File: config.mk
export PLATFORM = ihp-sg13g2
export DESIGN_NAME = uart_data_transmit
export DESIGN_NICKNAME = d
export VERILOG_FILES = /design/src/rtl/uart_data_transmit.sv
export SDC_FILE = /design/constraint.sdc
export NUM_CORES = 1
export LEC_CHECK = 0
export ABC_AREA = 1
export BUFFER_PORTS_ARGS = -buffer_cell sg13g2_buf_2
export CELL_PAD_IN_SITES_DETAIL_PLACEMENT = 0
export CELL_PAD_IN_SITES_GLOBAL_PLACEMENT = 1
export CORE_UTILIZATION = 41
export DETAILED_ROUTE_END_ITERATION = 8
export PLACE_DENSITY = 0.78
export SYNTH_ARGS = -nofsm -noshare
export SYNTH_HDL_FRONTEND = slang
export SYNTH_SLANG_ARGS = --single-unit
File: constraint.sdc
create_clock -name clk -period 0.93 [get_ports clk]
set_input_delay 0 -clock clk [delete_from_list [all_inputs] [get_ports clk]]
set_output_delay 0 -clock clk [all_outputs]
set_load 0.03 [all_outputs]
File: src/rtl/uart_data_transmit.sv
// UART transmit engine: start bit, D7..D0, even parity, stop bit, with a one-byte holding
// register so the next byte can be queued while a frame is on the line.
module uart_data_transmit #(
    parameter int unsigned OVERSAMPLE = 16
) (
    input  logic       clk,
    input  logic       reset,
    input  logic       Tx_EN,
    input  logic       Tx_sample_ENABLE,
    input  logic       Tx_WR,
    input  logic [7:0] Tx_DATA,
    output logic       TxD,
    output logic       Tx_READY,
    output logic       Tx_BUSY,
    output logic       Tx_DONE
);
    localparam int unsigned CntW = $clog2(OVERSAMPLE);
    localparam logic [CntW-1:0] CntMax = CntW'(OVERSAMPLE - 1);

    typedef enum logic [2:0] {StIdle, StStart, StData, StParity, StStop} state_e;

    state_e          state_q, state_d;
    logic [CntW-1:0] cnt_q, cnt_d;
    logic [2:0]      bit_q, bit_d;
    logic [7:0]      shift_q, shift_d;
    logic            parity_q, parity_d;
    logic [7:0]      hold_q, hold_d;
    logic            hold_full_q, hold_full_d;
    logic            txd_q, txd_d;
    logic            ready_q, ready_d;
    logic            done_q, done_d;
    logic            bit_end;
    logic            load;
    logic [2:0]      bit_m1;

    always_comb begin
        state_d     = state_q;
        cnt_d       = cnt_q;
        bit_d       = bit_q;
        shift_d     = shift_q;
        parity_d    = parity_q;
        hold_d      = hold_q;
        hold_full_d = hold_full_q;
        txd_d       = txd_q;
        done_d      = 1'b0;
        load        = 1'b0;
        bit_end     = Tx_sample_ENABLE && (cnt_q == CntMax);
        bit_m1      = bit_q - 3'd1;

        if (Tx_sample_ENABLE && (state_q != StIdle)) begin
            cnt_d = bit_end ? '0 : cnt_q + 1'b1;
        end

        // ready_q already implies an empty holding register, so this never races a load
        if (Tx_WR && ready_q && Tx_EN) begin
            hold_d      = Tx_DATA;
            hold_full_d = 1'b1;
        end

        unique case (state_q)
            StIdle: begin
                txd_d = 1'b1;
                if (Tx_sample_ENABLE && hold_full_q) load = 1'b1;
            end
            StStart: begin
                if (bit_end) begin
                    state_d = StData;
                    bit_d   = 3'd7;
                    txd_d   = shift_q[7];
                end
            end
            StData: begin
                if (bit_end) begin
                    if (bit_q == 3'd0) begin
                        state_d = StParity;
                        txd_d   = parity_q;
                    end else begin
                        bit_d = bit_m1;
                        txd_d = shift_q[bit_m1];
                    end
                end
            end
            StParity: begin
                if (bit_end) begin
                    state_d = StStop;
                    txd_d   = 1'b1;
                end
            end
            StStop: begin
                if (bit_end) begin
                    done_d = 1'b1;
                    if (hold_full_q) load = 1'b1;
                    else             state_d = StIdle;
                end
            end
            default: state_d = StIdle;
        endcase

        if (load) begin
            shift_d     = hold_q;
            parity_d    = ^hold_q;
            hold_full_d = 1'b0;
            state_d     = StStart;
            cnt_d       = '0;
            txd_d       = 1'b0;
        end

        // Disabling flushes everything; the interrupted frame is simply dropped
        if (!Tx_EN) begin
            state_d     = StIdle;
            cnt_d       = '0;
            bit_d       = 3'd0;
            hold_full_d = 1'b0;
            txd_d       = 1'b1;
            done_d      = 1'b0;
        end

        ready_d = Tx_EN && !hold_full_d;
    end

    always_ff @(posedge clk or posedge reset) begin
        if (reset) begin
            state_q     <= StIdle;
            cnt_q       <= '0;
            bit_q       <= 3'd0;
            shift_q     <= 8'h00;
            parity_q    <= 1'b0;
            hold_q      <= 8'h00;
            hold_full_q <= 1'b0;
            txd_q       <= 1'b1;
            ready_q     <= 1'b0;
            done_q      <= 1'b0;
        end else begin
            state_q     <= state_d;
            cnt_q       <= cnt_d;
            bit_q       <= bit_d;
            shift_q     <= shift_d;
            parity_q    <= parity_d;
            hold_q      <= hold_d;
            hold_full_q <= hold_full_d;
            txd_q       <= txd_d;
            ready_q     <= ready_d;
            done_q      <= done_d;
        end
    end

    assign TxD      = txd_q;
    assign Tx_READY = ready_q;
    assign Tx_BUSY  = (state_q != StIdle);
    assign Tx_DONE  = done_q;

endmodule

==> results_dict.tcl, run 1 <==
set metrics [dict create \
    numPortBuffers 16 \
    syn_area_um2 2952 \
    worstHoldStart "Tx_WR" \
    cts_tree "done" \
    layout_common_cells "53 x buf_1, 39 x nand2_1, 28 x dfrbpq_1" \
    finalMaxSlewViolations 0 \
    whs_ns 0.04575 \
    failed_checks "negative setup slack" \
    wl_per_cell_um 17.18 \
    hold_path.class "in -> reg" \
    slew_headroom 0.9043 \
    gp_congestion 0.4702 \
    max_freq_mhz 965.4 \
    finalCritPeriodShare 1.114 \
    hpwl_mm 3.607 \
    cp.required_ns 1.03 \
    die-area_um2 14370 \
    die_h_um 119.9 \
    power_uw 4653 \
    r2r-end "state_q[0]" \
    area_growth_pct 31.84 \
    ys_ff_latch 31 \
    syn_nets 212 \
    n_antenna_cell 0 \
    grt_antenna_before_repair 0 \
    reg2reg_depth 9 \
    cp_max_fo 4 \
    status "complete, but fails checks" \
    grt_usage 0.05067 \
    synth_area_leader_cell "dfrbpq_1" \
    grt_max_degree 9 \
    synth_top_area_share 0.5144 \
    leakage_uw 0.2168 \
    cts_made_buffers 9 \
    cts_buffer_depth 2 \
    reg2reg_from "state_q[2]" \
    initial_utilization 0.4202 \
    dr.pass1.iters 4 \
    grt_first_pass_wirelength_mm 7.941 \
    rsz0062_at_grt "true" \
    worstHoldPathCells 3 \
    path_class "reg -> reg" \
    endpoint_kind "register" \
    fanout_violations 0 \
    ir_drop_v 0.01627 \
    final_common_cell "buf_1" \
    reg2reg_slack_ns -0.11 \
    drive_above_1_share 0.2027 \
    fillers 409 \
    grt_overflow_total 0 \
    fin_ws_ns -0.1059 \
    route.detailed.drc 0 \
    wl_mm 4.998 \
    p_per_area_nw_per_um2 1195 \
    num_rows 22 \
    via_per_inst 5.065 \
    finalSetupViolCount 22 \
    maxCapViolations 0 \
    worstHoldEndpoint "hold_full_q" \
    num_tap_cells 0 \
    synth-seq-area-share 0.5144 \
    nets 299 \
    syn_inst 199 \
    core_um2 7025 \
    htree_levels 3 \
    ant_nets 0 \
    skew_ns 0.004854 \
    synth_area_leaders "dfrbpq_1 51%, nand2_1 11%, nor2_1 5.2%" \
    root_buffer "buf_4" \
    hold_viol_final 0 \
    fp.dieW_um 119.9 \
    clkSinkCount 31 \
    synth_cell_types 23 \
    vias 1474 \
    crit_arrival_ns 1.14 \
    worst_pin_slew_ns 0.2399 \
    drt_iter0_markers 39 \
    dpl_worst_slack_ns -0.1157 \
    clock_latency_ns 0.22 \
    ios 17 \
    grt_pass1_vias 1522 \
    finalSetupTns_ns -1.669 \
    avgSynthCellArea_um2 14.83 \
    cts.clk_slew.worst_paths_ns 0.04 \
    cp-start-kind "register" \
    fin_crit_ns 1.036 \
    ys.warnings.count 1 \
]
==> timing repair <==
action	4_1_cts	5_1_grt
setup buffers	11	1
resized for setup	8	7
pin swaps	5	4
endpoints found under the setup margin	22	24
hold buffers	9	0
hold endpoints to repair	9	0
==> metrics by stage <==
stage               utilization  cells  area [µm²]
detailed placement       0.4837    254        3398
floorplan                     -    199        2967
global route             0.5540    291        3892
CTS                      0.5457    290        3834
finish                   0.5540    291        3892
global placement         0.4837    254        3398
==> metal layers <==
metal,track usage,vias to the layer above,wire [µm],share of wire
Metal5,0,-,0,0
Metal1,-,832,-,-
Metal4,0,0,116,0.023
Metal2,0.1235,620,2746,0.55
Metal3,0.08380,22,2135,0.43
==> cells by family (layout without fill, tap and decap cells) <==
group / after synthesis / count (layout) / share of synthesized area
AOI/OAI and AO/OA: 32 / 32 / 0.1020
xor gates and xnor gates: 9 / 9 / 0.04425
buffers and inverters: 30 / 122 / 0.06638
DFF: 31 / 31 / 0.5144
and+or+nand+nor: 97 / 97 / 0.2729
==> worst max-delay path, cell delays in order (launching register included) <==
cell and delay, ns:
dfrbpq_2 0.20, buf_1 0.08, nor3_2 0.11, buf_2 0.12, inv_4 0.03, nand2_2 0.04, nand3_1 0.17, nand2_2 0.08
nand2_1 0.06, nand2_1 0.03
==> report_power, final <==
part | internal (µW) | switching [µW]
Combinational | 716 | 713
Clock | 429 | 333
Sequential | 2310 | 152
==> registers in the layout (all words and copies together) (netlist names) <==
name,cells
Tx_READY,1
state_q,3
Tx_DONE,1
parity_q,1
TxD,1
bit_q,3
cnt_q,4
shift_q,8
hold_full_q,1
hold_q,8
==> worst max path at each step <==
| stage | start | end | depth (start not counted) |
|---|---|---|---|
| 5_1_grt | cnt_q[1] | TxD | 11 |
| 2_1_floorplan | state_q[2] | state_q[0] | 9 |
| 3_3_place_gp | state_q[2] | TxD | 11 |
| 4_1_cts | cnt_q[1] | TxD | 11 |
| 6_report | state_q[2] | state_q[0] | 9 |
| 3_5_place_dp | state_q[2] | TxD | 11 |
==> final cells by class <==
cell class / instances / area, µm² / share of cell area
clock buffers: 15 / 174.2 / 0.04476
clock inverters: 1 / 5.443 / 0.001399
inverters: 24 / 145.2 / 0.03730
multi-input cells: 138 / 1252 / 0.3217
flip-flops and latches: 31 / 1524 / 0.3916
repair buffers: 82 / 791.1 / 0.2033
==> synth_stat cells (all sizes together) <==
master,instances
a21oi,16
nor2,25
inv,24
nor2b,3
xor2,2
buf,6
o21ai,16
xnor2,7
nand3,10
nand3b,2
nand2b,4
nand2,46
and3,2
and2,1
dfrbpq,31
nor3,4
(Power assumes the default switching activity.)
==> run 2, diff against run 1 <==
- ABC_AREA: 1 -> not set
- CORE_UTILIZATION: 41 -> 43
- PLACE_DENSITY: 0.78 -> 0.79
==> run 2 against run 1 <==
The flow still finishes with violations (negative setup slack). Area after synthesis down 2.3%. Worst hold slack better by 0.0020 ns. Routed wire length down 6.3%. Utilization up 0.60 points. Register-to-register slack better by 0.07 ns. Die area down 4.9%. Final area down 6.8%. Critical path depth down 4. Largest power group unchanged.
==> results_dict.tcl, run 2 <==
set metrics [dict create \
    skew_ns 0.006413 \
    syn_nets 168 \
    grt_max_degree 9 \
    hpwl_mm 3.445 \
    syn_inst 155 \
    fin_area_um2 3627 \
    wl_mm 4.684 \
    rsz0062_at_grt "true" \
    ir_drop_v 0.01495 \
    ios 17 \
    hold_viol_final 0 \
    die_h_um 116.9 \
    grt_usage 0.04979 \
    num_rows 21 \
    via_per_inst 5.655 \
    grt_first_pass_wirelength_mm 7.668 \
    maxCapViolations 0 \
    numPortBuffers 16 \
    post_dp_cell_area_um2 3231 \
    worst_pin_slew_ns 0.2109 \
    cts.clk_slew.worst_paths_ns 0.04 \
    htree_levels 3 \
    layout_common_cells "38 x buf_1, 23 x dfrbpq_1, 18 x buf_2" \
    cp_cell_sequence "and3_1 > nand4_1 > a21oi_2 > buf_2 > mux2_2" \
    synthFlopType "dfrbpq_1" \
    crit_arrival_ns 1.06 \
    synth_area_leaders "dfrbpq_1 53%, mux2_1 10%, xnor2_1 4.0%" \
    finalSetupTns_ns -0.3020 \
    syn_area_um2 2885 \
    vias 1295 \
    slew_headroom 0.9159 \
    n_antenna_cell 0 \
    cp_slowest_cell "dfrbpq_2" \
    cts_made_buffers 9 \
    largest_registers "hold_q (8), shift_q (8), cnt_q (4)" \
    yosys.cell_count.top_type "dfrbpq_1" \
    cp_max_fo 4 \
    final_common_cell "buf_1" \
    root_buffer "buf_4" \
    cts_buffer_depth 2 \
    fin_ws_ns -0.03609 \
    grt_pass1_vias 1309 \
    clkSinkCount 31 \
    grt_antenna_before_repair 0 \
    failed_checks "negative setup slack" \
    nets 237 \
    p_per_area_nw_per_um2 988.3 \
    synth_cell_types 28 \
    core_um2 6477 \
    whs_ns 0.04775 \
    fp.dieW_um 116.9 \
    max_freq_mhz 1035 \
    cp.required_ns 1.02 \
    finalCritPeriodShare 1.039 \
    area_growth_pct 25.72 \
    fin_crit_ns 0.9661 \
    fanout_violations 0 \
    finalMaxSlewViolations 0 \
    synth-seq-area-share 0.5264 \
    finalSetupViolCount 16 \
    initial_utilization 0.4454 \
    ys.warnings.count 1 \
    synthTopCellsByCount "31 x dfrbpq_1, 16 x mux2_1, 14 x nand2_1" \
    ys_ff_latch 31 \
    die-area_um2 13670 \
    grt_overflow_total 0 \
    hold_path.class "in -> async" \
    cp-start-kind "register" \
    leakage_uw 0.2006 \
    dr.pass1.iters 4 \
    ant_nets 0 \
    drive_above_1_share 0.2140 \
    wl_per_cell_um 20.45 \
    route.detailed.drc 0 \
    clock_latency_ns 0.21 \
    synth_area_leader_cell "dfrbpq_1" \
    slowest_delay_ns 0.19 \
    avgSynthCellArea_um2 18.61 \
    cts_tree "done" \
    drt_iter0_markers 75 \
    gp_congestion 0.4779 \
    path_class "reg -> reg" \
    status "complete, but fails checks" \
    endpoint_kind "register" \
    num_tap_cells 0 \
    synth_top_area_share 0.5264 \
]
## run 2: cell types whose count changed after synthesis, sizes merged, moves of 2 or more
cell,previous run,this run
a21oi,16,10
a221oi,0,3
a22oi,0,2
and2,1,4
buf,6,4
inv,24,9
mux2,0,18
nand2,46,14
nand3,10,8
nor2,25,14
o21ai,16,8
xor2,2,4
## run 2: path summary, 6_finish.rpt
| kind | cells past startpoint | slack [ns] | startpoint | to |
|---|---|---|---|---|
| max | 5 | -0.04 | cnt_q[2] | shift_q[5] |
| max in group asynchronous | 3 | 0.60 | reset | cnt_q[2] |
| max reg2reg | 5 | -0.04 | cnt_q[2] | shift_q[5] |
| min | 2 | 0.05 | reset | hold_full_q |
| min in group clk | 6 | 0.17 | Tx_sample_ENABLE | Tx_READY |
| min reg2reg | 2 | 0.31 | parity_q | parity_q |
## run 2: worst max-delay path, delay by kind of cell (launching register included)
kind,cells,cell delay (ns)
multiplexers,1,0.18
flip-flops,1,0.19
AND/OR/NAND/NOR,2,0.24
AO/OA/AOI/OAI,1,0.11
buffers and inverters,1,0.12
## run 2: layout make-up
class                           count  area, µm²
Clock buffer                       15      174.2
Clock inverter                      1      5.443
Fill cell                         348       2850
Inverter                            9      48.99
Multi-Input combinational cell    111       1277
Sequential cell                    31       1533
Timing Repair Buffer               62      587.9
## run 2: kinds of logic after synthesis
group / count (synthesis) / share of synthesized area
multiplexers: 18 / 0.1145
buffers and inverters: 13 / 0.04088
flip-flops: 31 / 0.5264
AO/OA/AOI/OAI: 23 / 0.08111
XOR/XNOR: 12 / 0.06038
AND/OR/NAND/NOR: 58 / 0.1767
## run 2: through the flow
| step | instances | total power, µW | setup slack (ns) | utilization |
|---|---|---|---|---|
| 4_1_cts | 228 | 3603 | -0.04326 | 0.5524 |
| 2_1_floorplan | 155 | 2691 | -0.01675 | - |
| 6_report | 229 | 3584 | -0.03609 | 0.5599 |
| 5_1_grt | 229 | 3728 | -0.1215 | 0.5599 |
| 3_5_place_dp | 202 | 2820 | -0.05639 | 0.4989 |
| 3_3_place_gp | 202 | 2803 | -0.03020 | 0.4989 |
## run 2: layer usage
| metal | routed length, µm | vias to the layer above | GRT usage |
|---|---|---|---|
| Metal5 | 0 | - | 0 |
| Metal4 | 125 | 0 | 0 |
| Metal3 | 1976 | 21 | 0.07902 |
| Metal2 | 2582 | 574 | 0.1262 |
| Metal1 | - | 700 | - |
## run 2: timing repair
item	in CTS	in global routing
setup buffers	0	1
resized for setup	2	11
pin swaps	1	2
endpoints found under the hold margin	10	0
hold buffers	10	0
setup endpoints to repair	16	23
## run 2: power by group
part	switching [µW]	internal, µW	total [µW]
logic	186	323	509
clock network	330	429	759
registers	122	2190	2320
